<file path="src/rtl/decoder_scan_if.sv">
// Control/status bundle for decoder_scan: the master drives enable, mode, select and load;
// the decoder returns the one-hot output, its index and the scan wrap pulse.
interface decoder_scan_if #(
    parameter int SEL_W = 2
);
    localparam int OUT_W = 1 << SEL_W;

    logic             en;
    logic             mode;
    logic [SEL_W-1:0] sel;
    logic             load;
    logic [OUT_W-1:0] out;
    logic [SEL_W-1:0] idx;
    logic             wrap;

    modport master (
        output en, mode, sel, load,
        input  out, idx, wrap
    );

    modport slave (
        input  en, mode, sel, load,
        output out, idx, wrap
    );
endinterface

</file>
<file path="src/rtl/decoder_scan.sv">
// Registered SEL_W-to-2**SEL_W one-hot decoder with a direct-decode mode and an
// auto-scan mode that holds each index for DWELL enabled cycles.
module decoder_scan #(
    parameter int SEL_W      = 2,
    parameter int DWELL      = 4,
    parameter bit ACTIVE_LOW = 1'b0
) (
    input  logic           clock,
    input  logic           reset_n,
    decoder_scan_if.slave  bus
);
    localparam int OUT_W = 1 << SEL_W;
    localparam int DW_W  = (DWELL <= 2) ? 1 : $clog2(DWELL);
    localparam logic [DW_W-1:0]  DWELL_LAST = DW_W'(DWELL - 1);
    localparam logic [OUT_W-1:0] INACT      = {OUT_W{ACTIVE_LOW}};

    logic [SEL_W-1:0] idx_q, idx_d;
    logic [DW_W-1:0]  dwell_q, dwell_d;
    logic [OUT_W-1:0] out_q, out_d;
    logic             wrap_q, wrap_d;

    // Index to present on the output next cycle, and whether any bit is active at all.
    logic [SEL_W-1:0] out_idx;
    logic             out_act;

    always_comb begin
        idx_d   = idx_q;
        dwell_d = dwell_q;
        wrap_d  = 1'b0;
        out_idx = idx_q;
        out_act = 1'b0;
        if (!bus.en) begin
            out_act = 1'b0;
        end else if (!bus.mode || bus.load) begin
            idx_d   = bus.sel;
            dwell_d = '0;
            out_idx = bus.sel;
            out_act = 1'b1;
        end else if (dwell_q != DWELL_LAST) begin
            dwell_d = dwell_q + 1'b1;
            out_act = 1'b1;
        end else begin
            dwell_d = '0;
            idx_d   = idx_q + 1'b1;
            out_idx = idx_q + 1'b1;
            out_act = 1'b1;
            wrap_d  = (idx_q == {SEL_W{1'b1}});
        end
    end

    genvar gi;
    generate
        for (gi = 0; gi < OUT_W; gi++) begin : g_dec
            assign out_d[gi] = INACT[gi] ^ (out_act && (out_idx == SEL_W'(gi)));
        end
    endgenerate

    always_ff @(posedge clock or negedge reset_n) begin
        if (!reset_n) begin
            idx_q   <= '0;
            dwell_q <= '0;
            out_q   <= INACT;
            wrap_q  <= 1'b0;
        end else begin
            idx_q   <= idx_d;
            dwell_q <= dwell_d;
            out_q   <= out_d;
            wrap_q  <= wrap_d;
        end
    end

    assign bus.out  = out_q;
    assign bus.idx  = idx_q;
    assign bus.wrap = wrap_q;
endmodule

</file>
<file path="src/flat_wrapper.sv">
// flat-port wrapper written by rule: the top's interface ports become plain ports
module decoder_scan_flat 
#(
    parameter int SEL_W      = 2,
    parameter int DWELL      = 4,
    parameter bit ACTIVE_LOW = 1'b0
)
  (clock, reset_n, bus_en, bus_mode, bus_sel, bus_load, bus_out, bus_idx, bus_wrap);
  decoder_scan_if #(.SEL_W(SEL_W)) bus_i ();
  input  logic clock;
  input  logic reset_n;
  input wire logic [$bits(bus_i.en)-1:0] bus_en;
  input wire logic [$bits(bus_i.mode)-1:0] bus_mode;
  input wire logic [$bits(bus_i.sel)-1:0] bus_sel;
  input wire logic [$bits(bus_i.load)-1:0] bus_load;
  output wire logic [$bits(bus_i.out)-1:0] bus_out;
  output wire logic [$bits(bus_i.idx)-1:0] bus_idx;
  output wire logic [$bits(bus_i.wrap)-1:0] bus_wrap;
  assign bus_i.en = bus_en;
  assign bus_i.mode = bus_mode;
  assign bus_i.sel = bus_sel;
  assign bus_i.load = bus_load;
  assign bus_out = bus_i.out;
  assign bus_idx = bus_i.idx;
  assign bus_wrap = bus_i.wrap;
  decoder_scan #(.SEL_W(SEL_W), .DWELL(DWELL), .ACTIVE_LOW(ACTIVE_LOW)) u_core (.clock(clock), .reset_n(reset_n), .bus(bus_i));
endmodule
</file>
<file path="config.mk">
export PLATFORM = ihp-sg13g2
export DESIGN_NAME = decoder_scan_flat
export DESIGN_NICKNAME = d
export VERILOG_FILES = /design/src/rtl/decoder_scan_if.sv /design/src/rtl/decoder_scan.sv /design/src/flat_wrapper.sv
export SDC_FILE = /design/constraint.sdc
export NUM_CORES = 1
export LEC_CHECK = 0
export BUFFER_PORTS_ARGS = -buffer_cell sg13g2_buf_2
export CAP_MARGIN = 20
export CORE_AREA = 20 20 83 86
export DETAILED_ROUTE_END_ITERATION = 8
export DIE_AREA = 0 0 103 106
export PLACE_DENSITY_LB_ADDON = 0.2
export RECOVER_POWER = 50
export SETUP_SLACK_MARGIN = 0.5
export SKIP_CTS_REPAIR_TIMING = 1
export SYNTH_ARGS = -nofsm -noshare
export SYNTH_HDL_FRONTEND = slang
export SYNTH_SLANG_ARGS = --single-unit
</file>
<file path="constraint.sdc">
create_clock -name clock -period 1.1 [get_ports clock]
set_input_delay 0.055 -clock clock [delete_from_list [all_inputs] [get_ports clock]]
set_output_delay 0.055 -clock clock [all_outputs]
set_load 0.03 [all_outputs]
</file>
==> results.json, run 1 <==
{
  "die_area_mm2": 0.0109,
  "clk_latency_ns": 0.16,
  "yosysSeqAreaShare_pct": 53.8,
  "synthesis.area_um2": 820,
  "slew_headroom_pct": 92.3,
  "antennaDiodeCount": 0,
  "synth_warnings": 1,
  "status": "complete, no violations",
  "fin_setup_tns_ns": 0,
  "vias": 387,
  "layout_min_cycle_time_ns": 0.861,
  "syn_nets": 51,
  "critPathMaxFanout": 4,
  "multi_input_area_um2": 336,
  "final.period_utilization_pct": 78.3,
  "ioPinCount": 14,
  "drc": 0,
  "finalSetupViolations": 0,
  "core_mm2": 0.00377,
  "cts_buffer_depth": 2,
  "worstMarginPinSlew_ns": 0.194,
  "ir_drop_v": 0.00326,
  "rows": 16,
  "post-place-ws_ns": 0.203,
  "dp.cells": 59,
  "fill_cells": 276,
  "drv_fanout": 0,
  "place_congestion": 0.493,
  "postRouteAntennaNets": 0,
  "start_kind": "register",
  "routed_via_density": 5.78,
  "antenna_found_initial": 0,
  "cp.arrival_ns": 0.90,
  "syn_avg_cell_area_um2": 18.6,
  "hold_viol": 0,
  "seqCellArea_um2": 446,
  "grt_util_all_layers_pct": 2.10,
  "cap_viol_max_count": 0,
  "cts_tree": "built",
  "clock_skew_ns": 0.00820,
  "rsz0062_at_grt": "yes",
  "grt_pass1_wl_um": 2320,
  "synthCells": 44,
  "final_net_count": 75,
  "timing.hold.ws_ns": 0.0981,
  "clockRootBuffer": "buf_2",
  "areaGrowthSynthToFinish_pct": 21.2,
  "wl_per_cell_um": 22.7,
  "worstPathRequired_ns": 1.14,
  "clkTransAtPathRegs_ns": 0.06,
  "cts.sinks": 9,
  "htreeDepth": 1,
  "fmax_ghz": 1.16,
  "drt_pass1_iterations": 4,
  "timing.final.ws_setup_ns": 0.239,
  "ys_seq_elements": 9,
  "io_buffers": 13,
  "drv_slew": 0,
  "cts_made_buffers": 3,
  "power.leakage_uw": 0.174,
  "first_iter_violations": 13,
  "start_util_pct": 21.7,
  "worst_setup_path_end_kind": "register",
  "instances_no_fill": 67,
  "die_h_um": 106,
  "n_tap_cell": 0,
  "hpwl_um": 1190,
  "utilization_pct": 26.3,
  "grt_max_degree": 9,
  "grt_pass1_vias": 389,
  "crit_type": "register to register",
  "wl_um": 1520,
  "hold_class": "input port to asynchronous set/reset pin",
  "drive_gt1_share_pct": 32.8,
  "post_synth_num_cell_types": 20,
  "grt-ovfl-total": 0,
  "die_w_um": 103,
  "powerDensity_mw_per_mm2": 709
}
-- through the flow --
stage / area, um2 / power [uW]
finish: 994 / 704
global route: 994 / 734
CTS: 947 / 701
detailed placement: 914 / 578
global placement: 914 / 577
floorplan: 822 / 547
-- layout make-up --
class	instances	area share, %
Inverter	2	1.09
Clock buffer	3	2.74
Multi-Input combinational cell	31	33.8
Sequential cell	9	44.9
Clock inverter	1	0.547
Timing Repair Buffer	21	17.0
-- final timing paths --
kind	start	to	slack, ns	depth (start not counted)
max reg2reg	u_core.bus.idx[0]	u_core.bus.out[3]	0.24	4
min reg2reg	u_core.dwell_q[0]	u_core.dwell_q[1]	0.33	2
min in group clock	bus_en	u_core.dwell_q[0]	0.12	2
max	u_core.bus.idx[0]	u_core.bus.out[3]	0.24	4
max in group asynchronous	reset_n	u_core.bus.wrap	0.74	2
min	reset_n	u_core.dwell_q[1]	0.1	1
-- registers in the layout, summed over array words and instances (netlist names) --
| signal | count |
|---|---|
| u_core.bus.out | 4 |
| u_core.bus.idx | 2 |
| u_core.bus.wrap | 1 |
| u_core.dwell_q | 2 |
-- layout by cell type, fill, tap and decap left out, drive strengths merged --
cell type,synthesis,final
buf,2,24
dfrbpq,9,9
a21oi,5,5
nor2,4,4
nor2b,4,4
nand2b,3,3
inv,2,3
o21ai,3,3
and4,2,2
nor3,2,2
or2,1,1
a221oi,1,1
and3,1,1
nand3,1,1
xnor2,1,1
and2,1,1
mux2,1,1
nand4,1,1
-- power breakdown --
group	internal [uW]	total (uW)	switching (uW)
clock	56.9	126	68.7
sequential	470	483	12.6
combinational	39.6	96.0	56.4
-- metal layers --
metal / part of all wire [%] / global-route usage (%) / routed length, um
Metal5: 0 / 0 / 0
Metal4: 1.1 / 0 / 17
Metal3: 50 / 3.49 / 763
Metal2: 49 / 5.15 / 737
-- critical path: stages (launching register included) --
cell      delay, ns
dfrbpq_2       0.21
and4_1         0.09
or2_1          0.10
a221oi_1       0.21
and2_1         0.13
-- logic make-up (layout without fill, tap and decap cells) --
logic type             Yosys count  in the layout  share of synthesized area, %
AO/OA/AOI/OAI                    9              9                          10.6
XOR/XNOR                         1              1                          1.77
buffers and inverters            4             27                          7.96
flip-flops                       9              9                          53.8
multiplexers                     1              1                          2.43
AND/OR/NAND/NOR                 20             20                          23.5
-- synth_stat cells, drive strengths merged --
| master | count | area, um2 |
|---|---|---|
| nand4 | 1 | 10.9 |
| a21oi | 5 | 45.4 |
| buf | 2 | 54.4 |
| and2 | 1 | 9.07 |
| a221oi | 1 | 14.5 |
| nand2b | 3 | 27.2 |
| xnor2 | 1 | 14.5 |
| or2 | 1 | 9.07 |
| and4 | 2 | 30.8 |
| dfrbpq | 9 | 441 |
| o21ai | 3 | 27.2 |
| inv | 2 | 10.9 |
| nand3 | 1 | 9.07 |
| nor2 | 4 | 29.0 |
| and3 | 1 | 12.7 |
| nor3 | 2 | 18.1 |
| nor2b | 4 | 36.3 |
| mux2 | 1 | 20.0 |
Note: power is estimated with default switching activity, not from simulation.
==> run 2: changes to the inputs <==
==> constraint.sdc (replaced) <==
create_clock -name clock -period 0.8 [get_ports clock]
set_input_delay 0.04 -clock clock [delete_from_list [all_inputs] [get_ports clock]]
set_output_delay 0.04 -clock clock [all_outputs]
set_load 0.03 [all_outputs]
==> results.json, run 2 (same netlist as run 1, synthesis figures left out) <==
{
  "die_area_mm2": 0.0109,
  "io_buffers": 13,
  "clockRootBuffer": "buf_2",
  "p_seq_share_pct": 64.4,
  "grt_pass1_wl_um": 2660,
  "cts_made_buffers": 3,
  "die_w_um": 103,
  "final_cell_area_mm2": 0.00118,
  "ir_drop_v": 0.00347,
  "timing.final.ws_setup_ns": -0.0802,
  "p_comb_share_pct": 18.4,
  "antennaDiodeCount": 0,
  "n_tap_cell": 0,
  "clkTransAtPathRegs_ns": 0.06,
  "dp.cells": 66,
  "grt_pass1_vias": 411,
  "grt-ovfl-total": 0,
  "htreeDepth": 1,
  "clk_latency_ns": 0.16,
  "power.leakage_uw": 0.169,
  "final_net_count": 81,
  "critPathMaxFanout": 4,
  "startpoint": "u_core.dwell_q[0]",
  "pwr-share-clk_pct": 17.1,
  "grt_util_metal3_pct": 3.82,
  "die_h_um": 106,
  "worstMarginPinSlew_ns": 0.230,
  "dpl_cell_area_um2": 971,
  "cap_viol_max_count": 0,
  "drt_pass1_iterations": 4,
  "first_iter_violations": 28,
  "core_mm2": 0.00377,
  "wl_um": 1570,
  "postRouteAntennaNets": 0,
  "clock_skew_ns": 0.00292,
  "wl_per_cell_um": 21.5,
  "dr_wl_metal3_um": 757,
  "instances_no_fill": 73,
  "slowest_delay_ns": 0.23,
  "p_switching_uw": 207,
  "status": "finished with violations",
  "antenna_found_initial": 0,
  "internal-power_uw": 831,
  "finalPower_uw": 1040,
  "cts_buffer_depth": 2,
  "crit_path_cell_trace": "and4_1 -> or2_1 -> a221oi_1 -> and2_1",
  "reg2reg_from": "u_core.dwell_q[0]",
  "top_usage_layer": "Metal2",
  "wl_metal2_um": 808,
  "cp.arrival_ns": 0.93,
  "violations": "negative setup slack",
  "rows": 16,
  "layout_commonest_cell": "buf_2",
  "grt_util_all_layers_pct": 2.35,
  "final.period_utilization_pct": 110,
  "worst_setup_path_end_kind": "register",
  "final_cell_mix": "buf_2 (12), buf_1 (11), buf_8 (7)",
  "vias": 386,
  "layout_min_cycle_time_ns": 0.880,
  "metal2_usage_pct": 5.89,
  "finalSetupViolations": 3,
  "cts_tree": "built",
  "largest_reg_flops": 4,
  "drv_fanout": 0,
  "hpwl_um": 1220,
  "routed_via_density": 5.29,
  "drc": 0,
  "hold_viol": 0,
  "grt_max_degree": 9,
  "drive_gt1_share_pct": 46.6,
  "worst_path_max_delay_cell": "a221oi_1",
  "powerDensity_mw_per_mm2": 881,
  "fmax_ghz": 1.14,
  "areaGrowthSynthToFinish_pct": 43.6,
  "start_kind": "register",
  "rsz0062_at_grt": "yes",
  "use_metal4_pct": 0,
  "hold_class": "input port to asynchronous set/reset pin",
  "drv_slew": 0,
  "place_congestion": 0.489,
  "slew_headroom_pct": 90.8,
  "timing.hold.ws_ns": 0.0476,
  "fin_setup_tns_ns": -0.157,
  "crit_type": "register to register",
  "swShare_pct": 19.9,
  "worstPathRequired_ns": 0.85,
  "routed-wl-metal4_um": 3,
  "cts.sinks": 9,
  "start_util_pct": 21.7,
  "ioPinCount": 14
}
## run 2: layout make-up
class,count,area [um2]
clock inverter,1,5.44
timing repair buffer,27,327
sequential,9,450
fill,262,2600
clock buffer,3,27.2
multi-input combinational,31,357
inverter,2,10.9
## run 2: final timing paths
path | end | slack [ns] | cells after the start
max reg2reg | u_core.bus.out[3] | -0.08 | 4
min reg2reg | u_core.bus.idx[1] | 0.33 | 2
min in group clock | u_core.bus.out[0] | 0.11 | 4
max | u_core.bus.out[3] | -0.08 | 4
max in group asynchronous | u_core.bus.wrap | 0.46 | 2
min | u_core.bus.out[1] | 0.05 | 1
## run 2: power groups by stage
stage	clock [uW]	sequential, uW	combinational, uW
3_5_place_dp	0	671	138
3_3_place_gp	0	669	141
5_1_grt	217	669	206
4_1_cts	187	660	139
2_1_floorplan	0	694	60.1
6_report	178	669	191
## run 2: critical path: cells and delay by family (launching register included)
family,cells,cell delay [ns]
AO/OA/AOI/OAI,1,0.23
flip-flops,1,0.20
AND/OR/NAND/NOR,3,0.34
## run 2: layer usage
| metal | vias to the layer above | share of wire (%) |
|---|---|---|
| Metal4 | 0 | 0.19 |
| Metal5 | - | 0 |
| Metal1 | 216 | - |
| Metal2 | 168 | 51 |
| Metal3 | 2 | 48 |
## run 2: through the flow
stage | utilization [%] | setup WS [ns]
floorplan | - | -0.00494
global placement | 25.7 | -0.0790
detailed placement | 25.7 | -0.0442
CTS | 26.6 | -0.0795
global route | 31.2 | -0.118
finish | 31.2 | -0.0802
